This run uses the ASAP7 PDK with modified .lib files. The gates' delay, capacitance and power values were changed, so the results differ from those of the original ASAP7. The other PDK files (.lef, .gds, wire RC) are unchanged.

===== src/rtl/rf_exec_ctrl.sv =====
// Execution sequencer that reads two operands from the 8x16 register file and writes an ALU result back.
// Optional macro RF_EXEC_OVERLAP_EN lets a new instruction be accepted during WRITE.
module rf_exec_ctrl #(
    parameter int DATA_W = 16,
    parameter int ADDR_W = 3
) (
    input  logic              clk,
    input  logic              reset,
    input  logic              instr_valid,
    output logic              instr_ready,
    input  logic [0:2]        op,
    input  logic [0:ADDR_W-1] rs_a,
    input  logic [0:ADDR_W-1] rs_b,
    input  logic [0:ADDR_W-1] rd,
    output logic [0:ADDR_W-1] rd_addr_a,
    output logic [0:ADDR_W-1] rd_addr_b,
    input  logic [0:DATA_W-1] rf_a,
    input  logic [0:DATA_W-1] rf_b,
    output logic              wr,
    output logic [0:ADDR_W-1] wr_addr,
    output logic [0:DATA_W-1] d_in,
    output logic              done,
    output logic              flag_z,
    output logic              flag_c
);

    typedef enum logic [1:0] {IDLE, READ, EXEC, WRITE} state_t;

    state_t state, state_next;

    logic              accept;
    logic [0:2]        op_q;
    logic [0:ADDR_W-1] rd_q;
    logic [0:DATA_W-1] a_q, b_q;
    logic [0:DATA_W-1] result_q;
    logic              z_q, c_q;
    logic [0:DATA_W-1] alu_res;
    logic              alu_c;
    logic [0:DATA_W]   sum, diff;

    always_ff @(posedge clk) begin
        if (reset) state <= IDLE;
        else       state <= state_next;
    end

    always_comb begin
        state_next  = state;
        instr_ready = 1'b0;
        wr          = 1'b0;
        case (state)
            IDLE: begin
                instr_ready = 1'b1;
                if (instr_valid) state_next = READ;
            end
            READ: state_next = EXEC;
            EXEC: state_next = WRITE;
            WRITE: begin
                wr = 1'b1;
`ifdef RF_EXEC_OVERLAP_EN
                // The next READ follows the write edge, so accepting here is hazard-free.
                instr_ready = 1'b1;
                state_next  = instr_valid ? READ : IDLE;
`else
                state_next  = IDLE;
`endif
            end
            default: state_next = IDLE;
        endcase
    end

    assign accept  = instr_ready && instr_valid;
    assign wr_addr = rd_q;
    assign d_in    = result_q;

    // Bit 0 of the widened sum/difference is the carry-out or borrow.
    assign sum  = {1'b0, a_q} + {1'b0, b_q};
    assign diff = {1'b0, a_q} - {1'b0, b_q};

    always_comb begin
        alu_res = '0;
        alu_c   = 1'b0;
        case (op_q)
            3'b000: begin alu_res = sum[1:DATA_W];  alu_c = sum[0];  end
            3'b001: begin alu_res = diff[1:DATA_W]; alu_c = diff[0]; end
            3'b010: alu_res = a_q & b_q;
            3'b011: alu_res = a_q | b_q;
            3'b100: alu_res = a_q ^ b_q;
            3'b101: alu_res = ~a_q;
            3'b110: begin alu_res = a_q << 1; alu_c = a_q[0];        end
            3'b111: begin alu_res = a_q >> 1; alu_c = a_q[DATA_W-1]; end
            default: ;
        endcase
    end

    always_ff @(posedge clk) begin
        if (reset) begin
            op_q      <= '0;
            rd_q      <= '0;
            rd_addr_a <= '0;
            rd_addr_b <= '0;
            a_q       <= '0;
            b_q       <= '0;
            result_q  <= '0;
            z_q       <= 1'b0;
            c_q       <= 1'b0;
            done      <= 1'b0;
            flag_z    <= 1'b0;
            flag_c    <= 1'b0;
        end else begin
            done <= (state == WRITE);
            // Read addresses double as the latched source fields and hold outside READ.
            if (accept) begin
                op_q      <= op;
                rd_q      <= rd;
                rd_addr_a <= rs_a;
                rd_addr_b <= rs_b;
            end
            if (state == READ) begin
                a_q <= rf_a;
                b_q <= rf_b;
            end
            if (state == EXEC) begin
                result_q <= alu_res;
                z_q      <= (alu_res == '0);
                c_q      <= alu_c;
            end
            if (state == WRITE) begin
                flag_z <= z_q;
                flag_c <= c_q;
            end
        end
    end

endmodule


===== config.mk =====
export PLATFORM = asap7
export DESIGN_NAME = rf_exec_ctrl
export DESIGN_NICKNAME = d
export VERILOG_FILES = /design/src/rtl/rf_exec_ctrl.sv
export SDC_FILE = /design/constraint.sdc
export NUM_CORES = 1
export LEC_CHECK = 0
export BC_NLDM_LIB_FILES = /design/modified/asap7sc7p5t_AO_RVT_FF_nldm_211120.lib /design/modified/asap7sc7p5t_INVBUF_RVT_FF_nldm_220122.lib /design/modified/asap7sc7p5t_OA_RVT_FF_nldm_211120.lib /design/modified/asap7sc7p5t_SIMPLE_RVT_FF_nldm_211120.lib /design/modified/asap7sc7p5t_SEQ_RVT_FF_nldm_220123.lib
export BUFFER_PORTS_ARGS = -buffer_cell BUFx2_ASAP7_75t_R
export CAP_MARGIN = 0
export CORE_UTILIZATION = 35
export CORNER = BC
export CTS_CLUSTER_DIAMETER = 25
export DETAILED_ROUTE_END_ITERATION = 8
export PLACE_DENSITY = 0.55
export REMOVE_ABC_BUFFERS = 1
export SYNTH_ARGS = -nofsm -noshare
export SYNTH_HDL_FRONTEND = slang
export SYNTH_SLANG_ARGS = --single-unit

===== constraint.sdc =====
# times in ps, capacitances in fF
create_clock -name clk -period 980 [get_ports clk]
set_input_delay 147 -clock clk [delete_from_list [all_inputs] [get_ports clk]]
set_output_delay 147 -clock clk [all_outputs]
set_load 2 [all_outputs]

===== asap7_excerpts/config.mk =====
# Some lines of asap7/config.mk
# The design's config.mk overrides what is set with ?=.
export DONT_USE_CELLS          = *x1p*_ASAP7* *xp*_ASAP7*
export DONT_USE_CELLS          += SDF* ICG*
export MIN_ROUTING_LAYER       ?= M2
export MIN_CLK_ROUTING_LAYER   ?= M4
export MAX_ROUTING_LAYER       ?= M7

===== asap7_excerpts/tech.lef =====
# Some lines of asap7/lef/asap7_tech_1x_201209.lef
LAYER M2
  TYPE ROUTING ;
  DIRECTION HORIZONTAL ;
  WIDTH 0.018 ;
  PITCH 0.045 0.036 ;
END M2
LAYER M3
  TYPE ROUTING ;
  DIRECTION VERTICAL ;
  PITCH 0.036 ;
  WIDTH 0.018 ;
END M3
LAYER M4
  TYPE ROUTING ;
  DIRECTION HORIZONTAL ;
  PITCH 0.048 ;
  WIDTH 0.024 ;
END M4
LAYER M5
  TYPE ROUTING ;
  DIRECTION VERTICAL ;
  PITCH 0.048 ;
  WIDTH 0.024 ;
END M5
LAYER M6
  TYPE ROUTING ;
  DIRECTION HORIZONTAL ;
  PITCH 0.064 ;
  WIDTH 0.032 ;
END M6
LAYER M7
  TYPE ROUTING ;
  DIRECTION VERTICAL ;
  PITCH 0.064 ;
  WIDTH 0.032 ;
  TYPE ROUTING ;
  DIRECTION VERTICAL ;
END M7
# Some lines of asap7/lef/asap7sc7p5t_28_R_1x_220121a.lef
SITE asap7sc7p5t
  CLASS CORE ;
  SIZE 0.054 BY 0.270 ;
END asap7sc7p5t

===== asap7_excerpts/setRC.tcl =====
# Some lines of asap7/setRC.tcl
# Resistance in kohm and capacitance in fF, per um of wire. Final timing uses extracted values instead.
set_layer_rc -layer M2 -resistance 4.62311E-02 -capacitance 1.84542E-01
set_layer_rc -layer M3 -resistance 3.63251E-02 -capacitance 1.53955E-01
set_layer_rc -layer M4 -resistance 2.03083E-02 -capacitance 1.89434E-01
set_layer_rc -layer M5 -resistance 1.93005E-02 -capacitance 1.71593E-01
set_layer_rc -layer M6 -resistance 1.18619E-02 -capacitance 1.76146E-01
set_layer_rc -layer M7 -resistance 1.25311E-02 -capacitance 1.47030E-01
set_wire_rc -signal -resistance 3.23151E-02 -capacitance 1.73323E-01
set_wire_rc -clock -resistance 5.13971E-02 -capacitance 1.44549E-01

===== asap7_excerpts/modified/cells.lib =====
/* Modified .lib (not the original ASAP7 values) */
/* Excerpt of the modified library that the flow read. Cells: for some kinds of gate, the type with
   the most total area after synthesis (run 1). It also covers part of the worst setup path after
   layout (run 1). Some of that path's arcs have their delay table, with only the index points near
   the path's slews and loads. Where several tables fit an arc's edges, the slowest sets its delay;
   tables that set no delay on this path are left out. The other tables are samples, cut to their
   first index points. Units and nominal conditions, the same in each file, are given once. Other
   cells, attributes and tables are omitted. */
/* /design/modified/asap7sc7p5t_AO_RVT_FF_nldm_211120.lib (modified) */
library (asap7sc7p5t_AO_RVT_FF_nldm_211120) {
  delay_model : table_lookup;
  capacitive_load_unit (1,ff);
  leakage_power_unit : "1pW";
  time_unit : "1ps";
  voltage_unit : "1V";
  nom_voltage : 0.77;
  lu_table_template (delay_template_7x7_x1) {
    variable_1 : input_net_transition;
    variable_2 : total_output_net_capacitance;
  }
  cell (AO21x1_ASAP7_75t_R) {
    area : 0.08748;
    leakage_power () {
      value : 74.6337;
    }
    pin (Y) {
      direction : output;
      function : "(A1 * A2) + (B)";
    }
    pin (A1) {
      direction : input;
      capacitance : 0.508407;
    }
    pin (A2) {
      direction : input;
      capacitance : 0.520022;
    }
    pin (B) {
      direction : input;
      capacitance : 0.52026;
    }
  }
  cell (AO32x1_ASAP7_75t_R) {
    area : 0.11664;
    pin (Y) {
      direction : output;
      function : "(A1 * A2 * A3) + (B1 * B2)";
      timing () {
        related_pin : "B2";
        timing_sense : positive_unate;
        timing_type : combinational;
        when : "(A1 * A2 * !A3 * B1)";
        cell_rise (delay_template_7x7_x1) {
          index_1 ("10, 20");
          index_2 ("0.72, 1.44");
          values ( \
            "24.4426, 28.2978", \
            "26.8958, 30.7607" \
          );
        }
      }
    }
    pin (A1) {
      direction : input;
      capacitance : 0.455865;
    }
    pin (A2) {
      direction : input;
      capacitance : 0.385184;
    }
    pin (A3) {
      direction : input;
      capacitance : 0.424307;
    }
    pin (B1) {
      direction : input;
      capacitance : 0.398445;
    }
    pin (B2) {
      direction : input;
      capacitance : 0.363333;
    }
  }
  cell (AOI21x1_ASAP7_75t_R) {
    area : 0.11664;
    pin (Y) {
      direction : output;
      function : "(!A1 * !B) + (!A2 * !B)";
      timing () {
        related_pin : "A2";
        timing_sense : negative_unate;
        timing_type : combinational;
        cell_rise (delay_template_7x7_x1) {
          index_1 ("5, 10, 20, 40");
          index_2 ("0.72, 1.44");
          values ( \
            "10.5306, 13.1187", \
            "12.1979, 14.8213", \
            "14.7125, 17.7435", \
            "18.3298, 22.0018" \
          );
        }
      }
    }
    pin (A1) {
      direction : input;
      capacitance : 1.01663;
    }
    pin (A2) {
      direction : input;
      capacitance : 0.893611;
    }
    pin (B) {
      direction : input;
      capacitance : 1.01813;
    }
  }
}
/* /design/modified/asap7sc7p5t_INVBUF_RVT_FF_nldm_220122.lib (modified) */
library (asap7sc7p5t_INVBUF_RVT_FF_nldm_211120) {
  lu_table_template (delay_template_7x7_x1) {
    variable_1 : input_net_transition;
    variable_2 : total_output_net_capacitance;
  }
  power_lut_template (power_template_7x7_x1) {
    variable_1 : input_transition_time;
    variable_2 : total_output_net_capacitance;
  }
  cell (BUFx2_ASAP7_75t_R) {
    area : 0.0729;
    leakage_power () {
      value : 108.723;
    }
    pin (Y) {
      direction : output;
      function : "A";
      timing () {
        related_pin : "A";
        timing_sense : positive_unate;
        timing_type : combinational;
        cell_rise (delay_template_7x7_x1) {
          index_1 ("5, 10, 20");
          index_2 ("1.44, 2.88, 5.76");
          values ( \
            "10.2664, 12.1166, 15.3975", \
            "11.5, 13.3455, 16.6284", \
            "13.6862, 15.5202, 18.7947" \
          );
        }
      }
      internal_power () {
        related_pin : "A";
        rise_power (power_template_7x7_x1) {
          index_1 ("5, 10, 20");
          index_2 ("1.44, 2.88, 5.76");
          values ( \
            "0.238825, 0.249724, 0.261292", \
            "0.231677, 0.241167, 0.252179", \
            "0.225607, 0.232238, 0.238136" \
          );
        }
      }
    }
    pin (A) {
      direction : input;
      capacitance : 0.478945;
    }
  }
  cell (INVx1_ASAP7_75t_R) {
    area : 0.04374;
    leakage_power () {
      value : 53.1644;
    }
    pin (Y) {
      direction : output;
      function : "!A";
      timing () {
        related_pin : "A";
        timing_sense : negative_unate;
        timing_type : combinational;
        cell_fall (delay_template_7x7_x1) {
          index_1 ("80, 160");
          index_2 ("2.88, 5.76, 11.52");
          values ( \
            "26.9035, 39.9021, 59.3992", \
            "34.3424, 51.3449, 77.771" \
          );
        }
      }
    }
    pin (A) {
      direction : input;
      capacitance : 0.492276;
    }
  }
}
/* /design/modified/asap7sc7p5t_OA_RVT_FF_nldm_211120.lib (modified) */
library (asap7sc7p5t_OA_RVT_FF_nldm_211120) {
  lu_table_template (delay_template_7x7_x1) {
    variable_1 : input_net_transition;
    variable_2 : total_output_net_capacitance;
  }
  power_lut_template (power_template_7x7_x1) {
    variable_1 : input_transition_time;
    variable_2 : total_output_net_capacitance;
  }
  cell (OA211x2_ASAP7_75t_R) {
    area : 0.11664;
    leakage_power () {
      value : 130.745;
    }
    pin (Y) {
      direction : output;
      function : "(A1 * B * C) + (A2 * B * C)";
      timing () {
        related_pin : "C";
        timing_sense : positive_unate;
        timing_type : combinational;
        when : "(A1 * !A2 * B)";
        cell_rise (delay_template_7x7_x1) {
          index_1 ("5, 10, 20, 40");
          index_2 ("1.44, 2.88");
          values ( \
            "18.1652, 20.7584", \
            "18.8687, 21.4615", \
            "20.0912, 22.6705", \
            "21.989, 24.622" \
          );
        }
      }
      internal_power () {
        related_pin : "C";
        when : "(!A1 * A2 * B)";
        rise_power (power_template_7x7_x1) {
          index_1 ("5, 10");
          index_2 ("1.44, 2.88");
          values ( \
            "0.333782, 0.342508", \
            "0.330687, 0.339117" \
          );
        }
      }
    }
    pin (A1) {
      direction : input;
      capacitance : 0.422109;
    }
    pin (A2) {
      direction : input;
      capacitance : 0.444927;
    }
    pin (B) {
      direction : input;
      capacitance : 0.340873;
    }
    pin (C) {
      direction : input;
      capacitance : 0.348864;
    }
  }
}
/* /design/modified/asap7sc7p5t_SIMPLE_RVT_FF_nldm_211120.lib (modified) */
library (asap7sc7p5t_SIMPLE_RVT_FF_nldm_250407) {
  lu_table_template (delay_template_7x7) {
    variable_1 : input_net_transition;
    variable_2 : total_output_net_capacitance;
  }
  cell (AND2x2_ASAP7_75t_R) {
    area : 0.08748;
    cell_leakage_power : 87.7339;
    leakage_power () {
      value : 87.7339;
    }
    pin (Y) {
      direction : output;
      function : "(A * B)";
      timing () {
        related_pin : "A";
        timing_sense : positive_unate;
        timing_type : combinational;
        cell_fall (delay_template_7x7) {
          index_1 ("80, 160");
          index_2 ("1.44, 2.88");
          values ( \
            "41.9766, 45.2709", \
            "55.861, 59.5268" \
          );
        }
      }
    }
    pin (A) {
      direction : input;
      capacitance : 0.565527;
    }
    pin (B) {
      direction : input;
      capacitance : 0.577011;
    }
  }
  cell (AND5x1_ASAP7_75t_R) {
    area : 0.11664;
    pin (Y) {
      direction : output;
      function : "(A * B * C * D * E)";
      timing () {
        related_pin : "D";
        timing_sense : positive_unate;
        timing_type : combinational;
        cell_rise (delay_template_7x7) {
          index_1 ("10, 20, 40");
          index_2 ("5.76, 11.52");
          values ( \
            "56.3507, 76.9044", \
            "58.0586, 78.5862", \
            "60.7925, 81.3897" \
          );
        }
      }
    }
    pin (A) {
      direction : input;
      capacitance : 0.565781;
    }
    pin (B) {
      direction : input;
      capacitance : 0.521039;
    }
    pin (C) {
      direction : input;
      capacitance : 0.519626;
    }
    pin (D) {
      direction : input;
      capacitance : 0.519304;
    }
    pin (E) {
      direction : input;
      capacitance : 0.560405;
    }
  }
  cell (MAJx2_ASAP7_75t_R) {
    area : 0.13122;
    cell_leakage_power : 113.849;
    leakage_power () {
      value : 113.849;
    }
    pin (Y) {
      direction : output;
      function : "(A * B) + (A * C) + (B * C)";
      timing () {
        related_pin : "A";
        timing_sense : positive_unate;
        timing_type : combinational;
        cell_rise (delay_template_7x7) {
          index_1 ("5, 10, 20");
          index_2 ("1.44, 2.88, 5.76");
          values ( \
            "16.076, 18.5631, 22.818", \
            "17.4732, 19.9565, 24.2009", \
            "20.237, 22.7129, 26.9475" \
          );
        }
      }
    }
    pin (A) {
      direction : input;
      capacitance : 0.455461;
    }
    pin (B) {
      direction : input;
      capacitance : 0.862983;
    }
    pin (C) {
      direction : input;
      capacitance : 0.743171;
    }
  }
  cell (NAND2x1_ASAP7_75t_R) {
    area : 0.08748;
    cell_leakage_power : 97.1203;
    leakage_power () {
      value : 97.1203;
    }
    pin (Y) {
      direction : output;
      function : "(!A) + (!B)";
      timing () {
        related_pin : "A";
        timing_sense : negative_unate;
        timing_type : combinational;
        cell_rise (delay_template_7x7) {
          index_1 ("5, 10");
          index_2 ("0.72, 1.44");
          values ( \
            "10.2365, 12.8795", \
            "12.4001, 15.0588" \
          );
        }
      }
    }
    pin (A) {
      direction : input;
      capacitance : 0.712127;
    }
    pin (B) {
      direction : input;
      capacitance : 0.713163;
    }
  }
  cell (NOR2x1_ASAP7_75t_R) {
    area : 0.08748;
    cell_leakage_power : 43.5793;
    leakage_power () {
      value : 43.5793;
    }
    pin (Y) {
      direction : output;
      function : "(!A * !B)";
      timing () {
        related_pin : "A";
        timing_sense : negative_unate;
        timing_type : combinational;
        cell_rise (delay_template_7x7) {
          index_1 ("5, 10");
          index_2 ("0.72, 1.44, 2.88");
          values ( \
            "5.56019, 7.10824, 10.136", \
            "6.55892, 8.15638, 11.1993" \
          );
        }
      }
    }
    pin (A) {
      direction : input;
      capacitance : 0.893341;
    }
    pin (B) {
      direction : input;
      capacitance : 0.905436;
    }
  }
  cell (OR3x1_ASAP7_75t_R) {
    area : 0.08748;
    cell_leakage_power : 67.7102;
    leakage_power () {
      value : 67.7102;
    }
    pin (Y) {
      direction : output;
      function : "(A) + (B) + (C)";
      timing () {
        related_pin : "A";
        timing_sense : positive_unate;
        timing_type : combinational;
        cell_rise (delay_template_7x7) {
          index_1 ("5, 10");
          index_2 ("0.72, 1.44, 2.88");
          values ( \
            "7.98842, 9.65288, 12.7726", \
            "9.11376, 10.7803, 13.9061" \
          );
        }
      }
    }
    pin (A) {
      direction : input;
      capacitance : 0.542567;
    }
    pin (B) {
      direction : input;
      capacitance : 0.508945;
    }
    pin (C) {
      direction : input;
      capacitance : 0.536402;
    }
  }
  cell (XNOR2x2_ASAP7_75t_R) {
    area : 0.16038;
    cell_leakage_power : 222.286;
    leakage_power () {
      value : 222.286;
    }
    pin (Y) {
      direction : output;
      function : "(A * B) + (!A * !B)";
      timing () {
        related_pin : "A";
        timing_sense : non_unate;
        timing_type : combinational;
        cell_rise (delay_template_7x7) {
          index_1 ("5, 10");
          index_2 ("1.44, 2.88, 5.76");
          values ( \
            "17.8324, 19.7823, 23.2832", \
            "18.826, 20.7806, 24.278" \
          );
        }
      }
    }
    pin (A) {
      direction : input;
      capacitance : 0.995661;
    }
    pin (B) {
      direction : input;
      capacitance : 0.933193;
    }
  }
}
/* /design/modified/asap7sc7p5t_SEQ_RVT_FF_nldm_220123.lib (modified) */
library (asap7sc7p5t_SEQ_RVT_FF_nldm_220123) {
  lu_table_template (delay_template_7x7) {
    variable_1 : input_net_transition;
    variable_2 : total_output_net_capacitance;
  }
  power_lut_template (passive_power_template_7x1) {
    variable_1 : input_transition_time;
  }
  cell (DFFHQNx1_ASAP7_75t_R) {
    area : 0.2916;
    leakage_power () {
      value : 201.935;
    }
    pin (QN) {
      direction : output;
      function : "IQN";
      timing () {
        related_pin : "CLK";
        timing_sense : non_unate;
        timing_type : rising_edge;
        cell_rise (delay_template_7x7) {
          index_1 ("10, 20, 40");
          index_2 ("5.76, 11.52, 23.04");
          values ( \
            "51.613, 67.1053, 96.5882", \
            "54.1151, 69.5934, 99.0855", \
            "57.7128, 73.1909, 102.687" \
          );
        }
      }
    }
    pin (CLK) {
      direction : input;
      capacitance : 0.51157;
      internal_power () {
        when : "(!D * !QN)";
        fall_power (passive_power_template_7x1) {
          index_1 ("5, 10");
          values ( \
            "0.810231, 0.803691" \
          );
        }
      }
    }
    pin (D) {
      direction : input;
      capacitance : 0.608923;
    }
    ff (IQN,IQNN) {
      clocked_on : "CLK";
      next_state : "!D";
    }
  }
}

# results with the modified .lib
After elaboration in Yosys (flattened, before gate mapping)

Cells that the tools add are included.

$add $sub $neg: 2
$mul: 0
Divide/modulo/power cells: 0
Order comparisons: 0
Equality and inequality tests: 11
Shift operators: 0
Muxes and demuxes: 6
Bitwise logic cells: 4
Reduce and logical (&&, ||, !) cells: 4

Operators by type and width:

| kind                                                             | number |
|---|---|
| 16-bit case mux with 8 select lines                              | 1 |
| 16-bit by 16-bit adder with 17-bit output                        | 1 |
| 16-bit by 16-bit subtractor with 17-bit output                   | 1 |
| 16-bit AND                                                       | 1 |
| 16-bit logical NOT                                               | 1 |
| 16-bit NOT                                                       | 1 |
| 16-bit OR                                                        | 1 |
| 16-bit XOR                                                       | 1 |
| 3-bit == test (second input constant)                            | 4 |
| 2-bit case mux with 4 select lines                               | 1 |
| 3-bit by 2-bit == test with 1-bit output (second input constant) | 2 |
| 2-bit == test (second input constant)                            | 2 |
| 1-bit case mux with 4 select lines                               | 1 |
| 3-bit by 1-bit == test with 1-bit output (second input constant) | 1 |
| 3-bit logical NOT                                                | 1 |
| 2-bit by 1-bit == test with 1-bit output (second input constant) | 1 |
| 2-bit logical NOT                                                | 1 |
| 1-bit two-way mux                                                | 2 |
| 2-bit two-way mux                                                | 1 |
| 2-bit inequality test (second input constant)                    | 1 |
| 1-bit logical AND                                                | 1 |

Bits in registers: 67
Latch bits: 0
Memory bits (writable): 0
Memory bits (read-only): 0
Output and inout bits: 30
Memories kept: 0

Depth between registers and ports, before layout

Gate-level depths: netlist (run 1).

Depth in word-level cells: 3
Gate-level depth with buffers: 14

Worst setup path before layout (run 1)

Ideal clock, no wire load.

Kind: register to register
From: reg b_q[15] (netlist name)
To: reg z_q
Library setup time: 14.3 ps
Arrival: 348.0 ps
Data required time: 965.7 ps
Slack: 617.7 ps
Stages on the path, launching flop included: 14
Period minus slack after synthesis: 362.3 ps
Path through: DFFHQNx1 INVx1 AND2x2 FAx1 AO21x1 AO22x1 AOI21x1 AND4x1 AND5x1 OA211x2 AND4x1 AND5x1 AO32x1 BUFx3

Cells in the longest elaborated chain, start to end: 3
Elaborated cells on any way between the ends: 7
Classes of those cells: 2 x add/sub; 1 x mux; 3 x bitwise; 1 x reduce/logical

RTL lines:

| what                                                                         | RTL line | text |
|---|---|---|
| from (decl)                                                                  | 34       | `logic [0:DATA_W-1] a_q, b_q;` |
| from (signal assigned)                                                       | 120      | `b_q <= rf_b;` |
| 16-bit by 16-bit subtractor with 17-bit output, or another cell as far along | 77       | `assign diff = {1'b0, a_q} - {1'b0, b_q};` |
| 16-bit case mux with 8 select lines (*)                                      | 82       | `case (op_q)` |
| 16-bit logical NOT (*)                                                       | 124      | `z_q <= (alu_res == '0);` |
| to (signal assigned)                                                         | 124      |  |
| to (decl)                                                                    | 36       | `logic z_q, c_q;` |

Every way passes the cells marked *; elsewhere a longest branch is shown, timed or not.
A chain may end at the register's enable or synchronous reset.

Worst setup path in the final report (run 1)

From: reg op_q[2] (netlist name)
To: reg z_q

Cells in the longest elaborated chain, start to end: 3
Elaborated cells on any way between the ends: 10
Classes of those cells: 7 x eq/ne; 1 x mux; 2 x reduce/logical

RTL lines:

| what                                        | RTL line | text |
|---|---|---|
| from (decl)                                 | 32       | `logic [0:2] op_q;` |
| from (signal assigned)                      | 113      | `op_q <= op;` |
| 3-bit == test, or another cell as far along | 82       |  |
| 16-bit case mux with 8 select lines (*)     | 82       |  |
| 16-bit logical NOT (*)                      | 124      |  |

Marked as above.

Cells and area after synthesis (run 1), for the excerpt's cell types

Instances and area:

| cell                          | number | area of all instances (um^2) |
|---|---|---|
| DFFHQNx1                      | 67     | 19.537 |
| OA211x2                       | 89     | 10.381 |
| BUFx2                         | 114    | 8.311 |
| AO21x1                        | 69     | 6.036 |
| MAJx2                         | 26     | 3.412 |
| NAND2x1                       | 39     | 3.412 |
| OR3x1                         | 36     | 3.149 |
| INVx1                         | 66     | 2.887 |
| AND2x2                        | 27     | 2.362 |
| XNOR2x2                       | 11     | 1.764 |
| NOR2x1                        | 14     | 1.225 |
| AOI21x1                       | 7      | 0.816 |
| AO32x1                        | 5      | 0.583 |
| AND5x1                        | 3      | 0.350 |
| types not in the excerpt (30) | 173    | 21.287 |
| all cells                     | 746    | 85.512 |

Slew, load and delay along the final worst setup path (run 1)

Loads are pin plus wire capacitance. Wire resistance can move a delay away from a plain table lookup.

Kind: register to register
Launch clock arrival: 38.5 ps

Arcs:

| cell     | arc       | edge in and out | input wire delay (ps) | slew at the input (ps) | fanout | load (fF) | cell delay (ps) | arrival at the output (ps) |
|---|---|---|---|---|---|---|---|---|
| DFFHQNx1 | CLK to QN | rise to rise    | 0.0                   | 18.4                   | 24     | 18.54     | 83.4            | 121.9 |
| INVx1    | A to Y    | rise to fall    | 3.0                   | 120.5                  | 14     | 10.42     | 62.8            | 187.8 |
| AND3x1   | B to Y    | fall to fall    | 3.2                   | 94.0                   | 16     | 15.67     | 77.3            | 268.3 |
| AND2x2   | A to Y    | fall to fall    | 1.1                   | 109.5                  | 1      | 0.96      | 45.9            | 315.3 |
| AOI21x1  | A2 to Y   | fall to rise    | 0.1                   | 12.0                   | 1      | 0.74      | 12.8            | 328.1 |
| AND4x1   | A to Y    | rise to rise    | 0.1                   | 17.7                   | 2      | 1.44      | 32.3            | 360.5 |
| AND5x1   | A to Y    | rise to rise    | 0.1                   | 19.0                   | 1      | 0.79      | 36.6            | 397.2 |
| OA211x2  | C to Y    | rise to rise    | 0.1                   | 16.2                   | 1      | 0.92      | 18.7            | 416.0 |
| AND4x1   | D to Y    | rise to rise    | 0.2                   | 8.4                    | 1      | 0.59      | 27.6            | 443.7 |
| AND5x1   | D to Y    | rise to rise    | 0.0                   | 12.5                   | 1      | 0.47      | 37.9            | 481.7 |
| AO32x1   | B2 to Y   | rise to rise    | 0.0                   | 14.9                   | 1      | 0.66      | 25.3            | 507.1 |

Arrival: 507.1 ps
Data required time: 1006.4 ps
Slack: 499.3 ps

# results with the modified .lib
==> results of run 1 <==
cell type report:
type,count,area share (%)
clock buffer,10,1.401
multi-input combinational,488,60.62
clock inverter,6,2.077
sequential,67,22.09
tap,114,3.759
inverter,71,3.693
timing repair buffer,77,6.363
registers in the layout, indices dropped and copies added, names as in the netlist, 2 cells and up:
name	count
a_q	16
b_q	16
d_in	16
op_q	3
rd_addr_a	3
rd_addr_b	3
state	2
wr_addr	3
synth_stat cells, types with 8 or more instances:
| cell | instances |
|---|---|
| AO21x1_ASAP7_75t_R | 69 |
| DFFHQNx1_ASAP7_75t_R | 67 |
| OA21x2_ASAP7_75t_R | 33 |
| XOR2x2_ASAP7_75t_R | 9 |
| OA211x2_ASAP7_75t_R | 89 |
| OR3x1_ASAP7_75t_R | 36 |
| OR2x2_ASAP7_75t_R | 26 |
| OR4x1_ASAP7_75t_R | 8 |
| AND3x1_ASAP7_75t_R | 14 |
| MAJx2_ASAP7_75t_R | 26 |
| NOR2x1_ASAP7_75t_R | 14 |
| NAND2x1_ASAP7_75t_R | 39 |
| AND2x2_ASAP7_75t_R | 27 |
| INVx1_ASAP7_75t_R | 66 |
| BUFx2_ASAP7_75t_R | 114 |
| XNOR2x2_ASAP7_75t_R | 11 |
per-layer routing:
metal	wire [um]	vias up	GRT usage, %
M6	0	0	0
M7	0	-	0
M2	844	3609	18.78
M1	-	2529	-
M5	71	0	2.050
M3	971	416	16.06
M4	190	72	2.480
report_power, final:
| part | leakage [uW] | total (uW) | switching [uW] | internal (uW) |
|---|---|---|---|---|
| Sequential | 0.0146 | 143 | 14.7 | 129 |
| Clock | 0.00240 | 88.0 | 46.5 | 41.5 |
| Combinational | 0.0506 | 149 | 65.9 | 82.9 |
| Total | 0.0676 | 380 | 127 | 253 |
final timing paths:
path,startpoint,endpoint,slack [ps]
min reg2reg,c_q,c_q,44
max,op_q[2],z_q,499
min,c_q,c_q,44
max reg2reg,op_q[2],z_q,499
per-stage QoR:
step                      setup slack [ps]  cell area (um^2)  hold WS, ps  std cells  power (uW)
after CTS                            509.8             88.44        44.37        833       381.3
after floorplan                      563.4             76.41        41.07        626       267.1
after global routing                 487.6             88.44        47.22        833       393.3
final                                499.3             88.44        44.20        833       380.2
after detailed placement             515.5             85.37        44.04        817       295.6
after global placement               520.7             85.37        43.83        817       294.5
worst reg2reg max path: stages, from the launching register on:
cell	delay, ps
DFFHQNx1_ASAP7_75t_R	83
INVx1_ASAP7_75t_R	66
AND3x1_ASAP7_75t_R	81
AND2x2_ASAP7_75t_R	47
AOI21x1_ASAP7_75t_R	13
AND4x1_ASAP7_75t_R	32
AND5x1_ASAP7_75t_R	37
OA211x2_ASAP7_75t_R	19
AND4x1_ASAP7_75t_R	28
AND5x1_ASAP7_75t_R	38
AO32x1_ASAP7_75t_R	25
cell families (layout without fill, tap and decap cells):
group,Yosys count,after routing,share of synthesized area (%)
adder cells (fa/ha/maj),28,28,4.467
buffers and inverters,191,164,14.46
XOR/XNOR,22,22,4.160
AND/OR/NAND/NOR,178,178,18.89
flip-flops,67,67,22.85
AO/OA/AOI/OAI,260,260,35.17
==> reports/summary.md, run 1 <==
The critical path in this run is classified as flop to flop. The run gives 0 as the max-slew violation total from the final report. The standard cell core area was 239.3 um^2; the static leakage was 0.06762 uW. Counting the fill cells in the layout gives 1233.

The number of buffers between clock root and the deepest sink was 2; the height of the die was 17.63 um. In this run, synthesis produced a sequential element count of 67. The worst setup path is captured at a flop. For the total of max-cap violations, the log shows 0.

On the worst path, the slowest cell contributes a delay of 83 ps. Timing would allow up to 2080 MHz. The number of placement rows came out at 57.

For this design, the slowest cell found on the critical path is DFFHQNx1_ASAP7_75t_R. The total number of vias is 6626. The worst hold path belongs to the class flop to flop. Once the clock tree was built, the resizer swapped 0 gates to a different size. The flow ran to the end, and the final reports show no timing, DRC or antenna violations. The run gives 9 as the number of buffers inserted during clock tree synthesis. Traced cell by cell, the critical path runs through INVx1 > AND3x1 > AND2x2 > AOI21x1 > AND4x1 > AND5x1 > OA211x2 > AND4x1 > AND5x1 > AO32x1. In this run the tightest slew margin relative to its limit is 26.09%.

The tools report the cell area after synthesis as 85.51 um^2. Setup violations remaining at the end of the flow were counted as 0. STA puts the critical path data arrival time at 507 ps.

Summed over all failing endpoints, the final setup total negative slack is 0 ps. The clock net sink count came out at 67. In the synthesized netlist, the number of instances is 746. The most used flip-flop cell after synthesis is DFFHQNx1_ASAP7_75t_R. The floorplan step defined a die boundary enclosing 310.8 um^2. The post-cts hold buffer count was 0. The number of I/O port buffers is 76, and the share of the synthesized area in the top cell type is 22.85%. The run gives 0 as the total congestion overflow after global routing.

The DRC violation count after routing came out at 0. The final critical path takes up 49.05% of the cycle. The share of synthesized flip-flops with an asynchronous set or reset was 0%. TritonCTS built the clock tree. For this run, the register share of the synthesized area comes to 22.85%. The cell count of the worst hold path was 1; the global-route usage over all layers was 8.088%. Cells with a size suffix above 1 make up 47.29% of the layout.

The repair_antennas step left the layout with diodes totalling 0. For the finished layout, the period the worst path requires is 480.7 ps. Clock skew on the completed layout was measured at 3.928 ps. For the pin with the worst max-slew slack, the measured transition is 236.5 ps.

The tools report the number of synthesis warnings as 1. The total number of nets in the final design is 763, and the depth of the critical timing path with buffers and inverters included is 10. The distinct cell type count after synthesis was 44; the clock slew at the register clock pins of the worst setup and hold paths was 18 ps.

In this run the remaining antenna-violating nets after routing total 0. The logs give 77 for the total I/O pin count and 53.61 um^2 for the area taken by multi-input logic gates. The level count of the clock H-tree is 3, and the number of buffer and inverter stages on the critical path is 1.

The biggest area contributor in the post-synthesis netlist is DFFHQNx1_ASAP7_75t_R. Setup repair after global routing left no endpoint under its margin. Global-route wire length before repair: 3206 um. The area growth from synthesis to layout is 3.427%. The worst-case IR drop observed on VDD is 1.070 mV. After detailed routing, the number of vias per cell comes to 7.954.

Summed over all layers, the routed wires come to 2077 um. The HPWL after detailed placement is 1541 um. Once the clock tree was built, the setup fixing pass inserted 0 buffers. The mean instance size in the synthesized netlist was 0.1146 um^2; the final hold violation count was 0. The cell type group with the largest total delay on the critical path is simple AND/OR/NAND/NOR gates. The utilization of the core after routing is 36.95%.

The via count of the first global-routing pass came out at 6098. The largest net degree at the start of global routing is 64. The clock latency of the later-clocked register in the worst-skew pair was 39 ps; the die extent in x was 17.63 um. In the layout the commonest cells are OA211x2_ASAP7_75t_R, BUFx2_ASAP7_75t_R, AO21x1_ASAP7_75t_R. Largest fanout of any net on the critical path: 24.

Clock root buffer: BUFx4_ASAP7_75t_R. Counting cells, the worst reg-to-reg path comes to 10. The worst setup path is launched from a flop. For the worst setup path, the data required time is 1006 ps. By area the synthesized netlist is led by DFFHQNx1_ASAP7_75t_R, OA211x2_ASAP7_75t_R, BUFx2_ASAP7_75t_R. The first TritonRoute pass finished after 4 iterations. The commonest non-fill, non-tap cell in the layout was OA211x2_ASAP7_75t_R.

Across the whole layout, storage elements account for 19.54 um^2. Dividing the detail-routed wire length by the instance count gives 2.493 um. The tools report the DRC marker count from the first detailed-route iteration as 184. Dividing total power by cell area gives a power density of 4299 nW/um^2.

Routability-driven placement finished with a final weighted congestion of 0.5911. The run gives 35.73% as the starting density of the core.
Power figures use the tool's default switching activity.
==> inputs of run 2 (changes only) <==
clock period = 480 ps   (was 980 ps; I/O delays follow)
# results with the modified .lib
==> reports/summary.md, run 2 (synthesis results as in run 1) <==
The logs give 3247 um (+1.3%) for the global-route wire length before repair and 0 (unchanged) for the DRC violation count after routing. The post-cts hold buffer count is 0 (unchanged). Final weighted congestion of routability-driven global placement: 0.6072 (+2.7%). Setup repair after global routing left no endpoint under its margin. The tools report the DRC marker count from the first detailed-route iteration as 172 (-6.5%). In the layout the commonest cells are OA211x2_ASAP7_75t_R, BUFx2_ASAP7_75t_R, AO21x1_ASAP7_75t_R.

The global-route usage over all layers is 8.288% (+0.20 points). Largest net degree at the start of global routing: 64 (unchanged). The sequential cell area came out at 19.54 um^2 (unchanged).

The wire length on M3 was 1024 um (+5.5%); the final antenna-violating net count was 0 (unchanged). The setup slack after layout came out at 93.62 ps (-405.7 ps). The tools report the total number of vias as 6657 (+0.47%).

The per-cell via count in the routed design works out to 7.916 (-0.49%). Relative to the synthesized area, the layout overhead comes to 4.177%. The worst setup skew after layout is 2.919 ps (-1.009 ps).

The number of buffers between clock root and the deepest sink is 2 (unchanged), and the post-CTS setup buffer count is 0 (unchanged). The tools report the total congestion overflow after global routing as 0 (unchanged). The library cell used most frequently in the layout, excluding fill and tap cells, is OA211x2_ASAP7_75t_R.

The die area was 310.8 um^2 (unchanged); the worst-margin pin slew was 232.9 ps (-3.613 ps). The critical path required time is 507 ps (-499 ps), and the post-route setup TNS is 0 ps (unchanged). For the starting density of the core, the log shows 35.73% (unchanged). TritonCTS built the clock tree.

The flow ran to the end, and the final reports show no timing, DRC or antenna violations. The total of endpoints with negative setup slack in the final report was 0 (unchanged). Filler cell count: 1211 (-1.8%). The data arrival at the endpoint of the critical path was 413 ps (-94 ps). The number of buffers inserted during clock tree synthesis is 9 (unchanged). The slowest stage of the critical path is the DFFHQNx1_ASAP7_75t_R cell. The logs give 6143 (+0.74%) for the via count of the first global-routing pass and 27.22% (+1.1 points) for the tightest slew margin relative to the limit. The tools report the number of iterations in the first detailed-routing pass as 4 (unchanged). Walking the worst path, the cells encountered are NAND2x1 > OR2x2 > OR3x1 > AND5x1 > AND3x1 > AND5x1 > OA211x2 > AND4x1 > AND5x1 > AO32x1. The fraction of layout cells with a size suffix above 1 was 47.87% (+0.58 points); the clock period minus final worst setup slack was 386.4 ps (-94.33 ps).

For the static leakage, the log shows 0.06853 uW (+1.4%). The number of buffer and inverter stages on the critical path is 0 (-1). The clock slew at the register clock pins of the worst setup and hold paths was 16 ps (-2 ps). The tools report the length of routed M4 wiring as 177 um (-6.8%).

The tools report the area taken by multi-input logic gates as 53.61 um^2 (unchanged). The max-slew violation total from the final report was 0 (unchanged); the maximum vdd ir drop was 2.267 mV (+110%). The HPWL after detailed placement was 1599 um (+3.8%). The tools report the total routed wire length on the M2 layer as 871 um (+3.2%).

STA classifies the critical path startpoint as a flop. STA classifies the critical path endpoint as a flop. The final hold violation count is 0 (unchanged), and the routed wirelength normalized by instance count is 2.545 um (+2.1%).

The number of gates resized after cts was 0 (unchanged); the height of the die was 17.63 um (unchanged). The setup path with the least slack is of type flop to flop. The number of placement rows was 57 (unchanged); the delay of the slowest critical-path stage was 60 ps (-23 ps).

The tools report the clock root buffer as BUFx4_ASAP7_75t_R. The largest fanout of any net on the critical path works out to 13 (-46%). The total number of nets in the final design came out at 771 (+1.0%). The worst slack after detailed placement is 102.3 ps (-413.2 ps).

The clock latency of the later-clocked register in the worst-skew pair is 38 ps (about the same), and the total I/O pin count is 77 (unchanged). The tools report the highest clock rate as 2588 MHz (+24%). The cell that appears most often on the critical path is AND5x1_ASAP7_75t_R.

The total of max-cap violations is 0 (unchanged). Among cell families on the critical path, the largest total delay comes from simple AND/OR/NAND/NOR gates. The number of diodes added for antenna fixing is 0 (unchanged), and the number of I/O port buffers is 76 (unchanged). The run gives 239.3 um^2 (unchanged) as the standard cell core area.

The clock net sink count is 67 (unchanged), and the final clock period utilization by the worst path is 80.50% (+31 points). The tools report the level count of the clock H-tree as 3 (unchanged). The worst hold path belongs to the class flop to flop. The die extent in x was 17.63 um (unchanged). The total routed wirelength is 2140 um (+3.0%), and the areal power density over the cells is 8755 nW/um^2 (+100%).
## run 2: cell count changes in the layout (fill, tap and decap cells not counted), sizes merged
| cell | change |
|---|---|
| BUF | +8 |
## run 2: layout make-up
class / instances / share of cell area [%]
multi-input combinational: 488 / 60.18
sequential: 67 / 21.93
timing repair buffer: 85 / 7.103
tap: 114 / 3.732
inverter: 71 / 3.666
clock inverter: 6 / 1.997
clock buffer: 10 / 1.391
## run 2: metrics by stage
stage / cell area, um^2 / util (%) / cells / hold WS [ps] / total power (uW)
final: 89.08 / 37.22 / 841 / 44.42 / 779.9
after global placement: 86.07 / 35.96 / 825 / 43.88 / 604.0
after floorplan: 76.41 / - / 626 / 41.07 / 545.4
after CTS: 89.08 / 37.22 / 841 / 42.88 / 781.4
after global routing: 89.08 / 37.22 / 841 / 43.42 / 803.0
after detailed placement: 86.07 / 35.96 / 825 / 44.13 / 605.3
## run 2: per-layer routing
metal / track usage, % / vias to the layer above / part of all wire (%)
M7: 0 / - / 0
M6: 0 / 0 / 0
M5: 2.222 / 0 / 3.1
M4: 1.905 / 70 / 8.3
M3: 16.30 / 385 / 48
M2: 19.89 / 3658 / 41
M1: - / 2544 / -
## run 2: worst paths after layout
kind | startpoint | endpoint | slack, ps | depth (start not counted)
worst min register to register | c_q | c_q | 44 | 1
worst max-delay path | op_q[2] | z_q | 94 | 10
worst min-delay path | c_q | c_q | 44 | 1
worst max register to register | op_q[2] | z_q | 94 | 10
## run 2: power by group
group          switching, uW  total, uW  leakage, uW  internal [uW]
combinational            141        312       0.0515            171
clock                   96.6        181      0.00242           84.7
sequential              24.2        287       0.0146            263
total                    262        780       0.0685            518
==> inputs of run 3 (changes only) <==
PLACE_DENSITY = 0.57   (was 0.55)
clock period = 320 ps   (was 480 ps; I/O delays follow)
# results with the modified .lib
==> reports/summary.md, run 3 (synthesis results as in run 1) <==
The flow ran to the end, but the final reports show violations. The final reports fail on negative setup slack. The cell count of the worst hold path was 2 (+1); the setup slack after layout was -29.99 ps (-123.6 ps).

Top routing layer in use: M5. The number of I/O port buffers is 76 (unchanged). The total routed wire length on the M2 layer came out at 907 um (+4.1%). The run gives 0 (unchanged) as the final antenna-violating net count. The length in cells of the worst reg-to-reg path is 13 (+3), and the total routed wirelength is 2165 um (+1.2%). For the length of routed M4 wiring, the log shows 205 um (+16%). Commonest non-fill, non-tap cell in the layout: BUFx3_ASAP7_75t_R. The run gives 4 (unchanged) as the number of iterations in the first detailed-routing pass. Total of endpoints with negative setup slack in the final report: 1 (+1).

The sequential group share of total power is 32.4% (-4.4 points), and the number of diodes added for antenna fixing is 0 (unchanged). The global-route usage over all layers is 8.470% (+0.18 points). The cell with the largest stage delay on the worst path is DFFHQNx1_ASAP7_75t_R.

The worst hold path terminates at state[1]. For the number of buffers between clock root and the deepest sink, the log shows 2 (unchanged). The tools report the net switching power figure as 410.6 uW (+57%). STA classifies the critical path endpoint as a flop. The level count of the clock H-tree was 3 (unchanged); the highest clock rate was 2857 MHz (+10%).

The run gives 1691 um (+5.7%) as the HPWL after detailed placement. Cell type group with the largest total delay on the critical path: compound AO/OA/AOI/OAI gates. The top cell types in the final layout, fill and taps aside, are BUFx3_ASAP7_75t_R, OA211x2_ASAP7_75t_R, BUFx2_ASAP7_75t_R. The area added between synthesis and finish works out to 16.45%. The run gives 986 um (-3.7%) as the wire length on M3. TritonCTS built the clock tree. The logs give -30 ps (-124 ps) for the setup slack of the most critical reg-to-reg path and 0.6105 (+0.54%) for the final weighted congestion of routability-driven global placement.

The total of max-cap violations came out at 0 (unchanged). The logs give 7050 (+5.9%) for the total number of vias and 861.5 uW (+66%) for the internal power. The worst hold path belongs to the class primary input to flop. The final clock period utilization by the worst path was 109.4% (+29 points). The run gives 54.86% (+28 points) as the tightest slew margin relative to the limit. The final instance area was 99.58 um^2 (+12%); the number of buffers inserted during clock tree synthesis was 9 (unchanged). The starting density of the core came out at 35.73% (unchanged). The worst slack after detailed placement is -34.91 ps (-137.2 ps), and the die area is 310.8 um^2 (unchanged).

The worst slack on hold paths was 19.81 ps (-24.61 ps); the largest net degree at the start of global routing was 37 (-42%). The signal on the critical path passes through INVx2 > AND2x4 > FAx1 > AO21x1 > AO22x2 > BUFx3 > MAJx2 > AO21x1 > AOI211x1 > AO32x1 > AND4x1 > AND5x1 > AO32x1. The portion of total power attributed to combinational logic was 46.2% (+6.2 points); the DRC marker count from the first detailed-route iteration was 185 (+7.6%).

The routed wirelength normalized by instance count was 2.269 um (-11%); the switching part of the total power was 32.28% (-1.3 points). The tools report the clock root buffer as BUFx4_ASAP7_75t_R. The worst register-to-register path ends at z_q.

The areal power density over the cells is 12780 nW/um^2 (+46%). The post-place instance area is 95.81 um^2 (+11%). The critical path is of the flop to flop type. The post-route setup TNS is -29.99 ps (-29.99 ps). Per-cell via count in the routed design: 7.390 (-6.6%). The static leakage was 0.08399 uW (+23%); the clock latency of the later-clocked register in the worst-skew pair was 39 ps (about the same). The tools report the worst reg2reg path startpoint as b_q[15]. The run gives 21.4% (-1.8 points) as the part of the total power dissipated in the clock network. The post-cts hold buffer count is 0 (unchanged), and the fraction of layout cells with a size suffix above 1 is 55.12% (+7.3 points). Data arrival at the endpoint of the critical path: 378 ps (-35 ps). The tools report the DRC violation count after routing as 0 (unchanged). The worst setup skew after layout was 3.292 ps (+0.3728 ps). The clock slew at the register clock pins of the worst setup and hold paths came out at 17 ps (about the same).

Setup repair after global routing could not meet its margin everywhere. The final hold violation count was 0 (unchanged). In this run the most critical hold path is launched from reset.

The tools report the total congestion overflow after global routing as 0 (unchanged). STA classifies the critical path startpoint as a flop. The maximum vdd ir drop is 3.200 mV (+41%). The standard cell core area came out at 239.3 um^2 (unchanged). The clock net sink count is 67 (unchanged). The tools report the max-slew violation total from the final report as 0 (unchanged). The via count of the first global-routing pass was 6390 (+4.0%); the largest fanout of any net on the critical path was 3 (-10). The worst-margin pin slew was 144.5 ps (-88.45 ps); the number of buffer and inverter stages on the critical path was 2 (+2). The tools report the global-route wire length before repair as 3320 um (+2.2%). The delay of the slowest critical-path stage came out at 39 ps (-21 ps). The utilization of the core after routing was 41.61% (+4.4 points); the total number of nets in the final design was 884 (+15%). The clock period minus final worst setup slack is 350.0 ps (-36.39 ps). The die extent in x is 17.63 um (unchanged), and the height of the die is 17.63 um (unchanged). The logs give 57 (unchanged) for the number of placement rows and 348 ps (-159 ps) for the critical path required time.

The total I/O pin count was 77 (unchanged).
[run 3: changes by cell type in the layout (fill, tap and decap cells not counted)]
cell and change:
AND2x2_ASAP7_75t_R -1, AO22x2_ASAP7_75t_R +1, BUFx3_ASAP7_75t_R +105, BUFx6f_ASAP7_75t_R +8, INVx2_ASAP7_75t_R +1, CKINVDCx5p33_ASAP7_75t_R -2
INVx1_ASAP7_75t_R -1, AO22x1_ASAP7_75t_R -1, CKINVDCx10_ASAP7_75t_R -1, AND2x4_ASAP7_75t_R +1, CKINVDCx6p67_ASAP7_75t_R +3
[run 3: metrics by stage]
step                      power, uW  instances
final                          1272        954
after global placement        999.2        931
after CTS                      1270        950
after detailed placement      999.4        931
after global routing           1312        954
after floorplan               818.0        626
[run 3: repair_timing]
| action | 4_1_cts | 5_1_grt |
|---|---|---|
| endpoints found under the setup margin | 1 | 1 |
| resized for setup | 1 | 2 |
| pin swaps | 7 | 8 |
| gates cloned | 0 | 0 |
| setup buffers | 3 | 4 |
[run 3: area by class of cell]
class                   count  area (um^2)
fillers                  1276        139.8
multi-input cells         488        53.68
flip-flops and latches     67        19.54
repair buffers            198        16.68
well taps                 114        3.324
inverters                  71        3.281
clock inverters             6        1.837
clock buffers              10        1.239
[run 3: power by group through the flow]
stage / logic [uW] / registers (uW) / clock network (uW)
after global routing: 612 / 413 / 287
after detailed placement: 575 / 424 / 0
after floorplan: 374 / 444 / 0
after CTS: 581 / 412 / 277
final: 588 / 412 / 272
after global placement: 575 / 424 / 0
[run 3: how the worst max path moves through the flow]
stage                       start  end  slack [ps]  cells after the start
after global routing      b_q[15]  z_q         -40                     13
after floorplan           op_q[2]  z_q         -97                     10
final                     b_q[15]  z_q         -30                     13
after global placement    b_q[15]  z_q         -29                     12
after CTS                 b_q[15]  z_q         -30                     12
after detailed placement  b_q[15]  z_q         -35                     12
[run 3: worst reg2reg max path, stage by stage (launching register included)]
cell and delay (ps):
DFFHQNx1_ASAP7_75t_R 39, INVx2_ASAP7_75t_R 10, AND2x4_ASAP7_75t_R 19, FAx1_ASAP7_75t_R 14, AO21x1_ASAP7_75t_R 29, AO22x2_ASAP7_75t_R 34, BUFx3_ASAP7_75t_R 12, MAJx2_ASAP7_75t_R 18
AO21x1_ASAP7_75t_R 23, AOI211x1_ASAP7_75t_R 16, AO32x1_ASAP7_75t_R 34, AND4x1_ASAP7_75t_R 31, AND5x1_ASAP7_75t_R 36, AO32x1_ASAP7_75t_R 25
[run 3: metal layers]
layer,global-route usage (%),vias up
M7,0,-
M5,1.931,0
M6,0,0
M2,21.15,3822
M3,16.00,396
M1,-,2770
M4,2.237,62
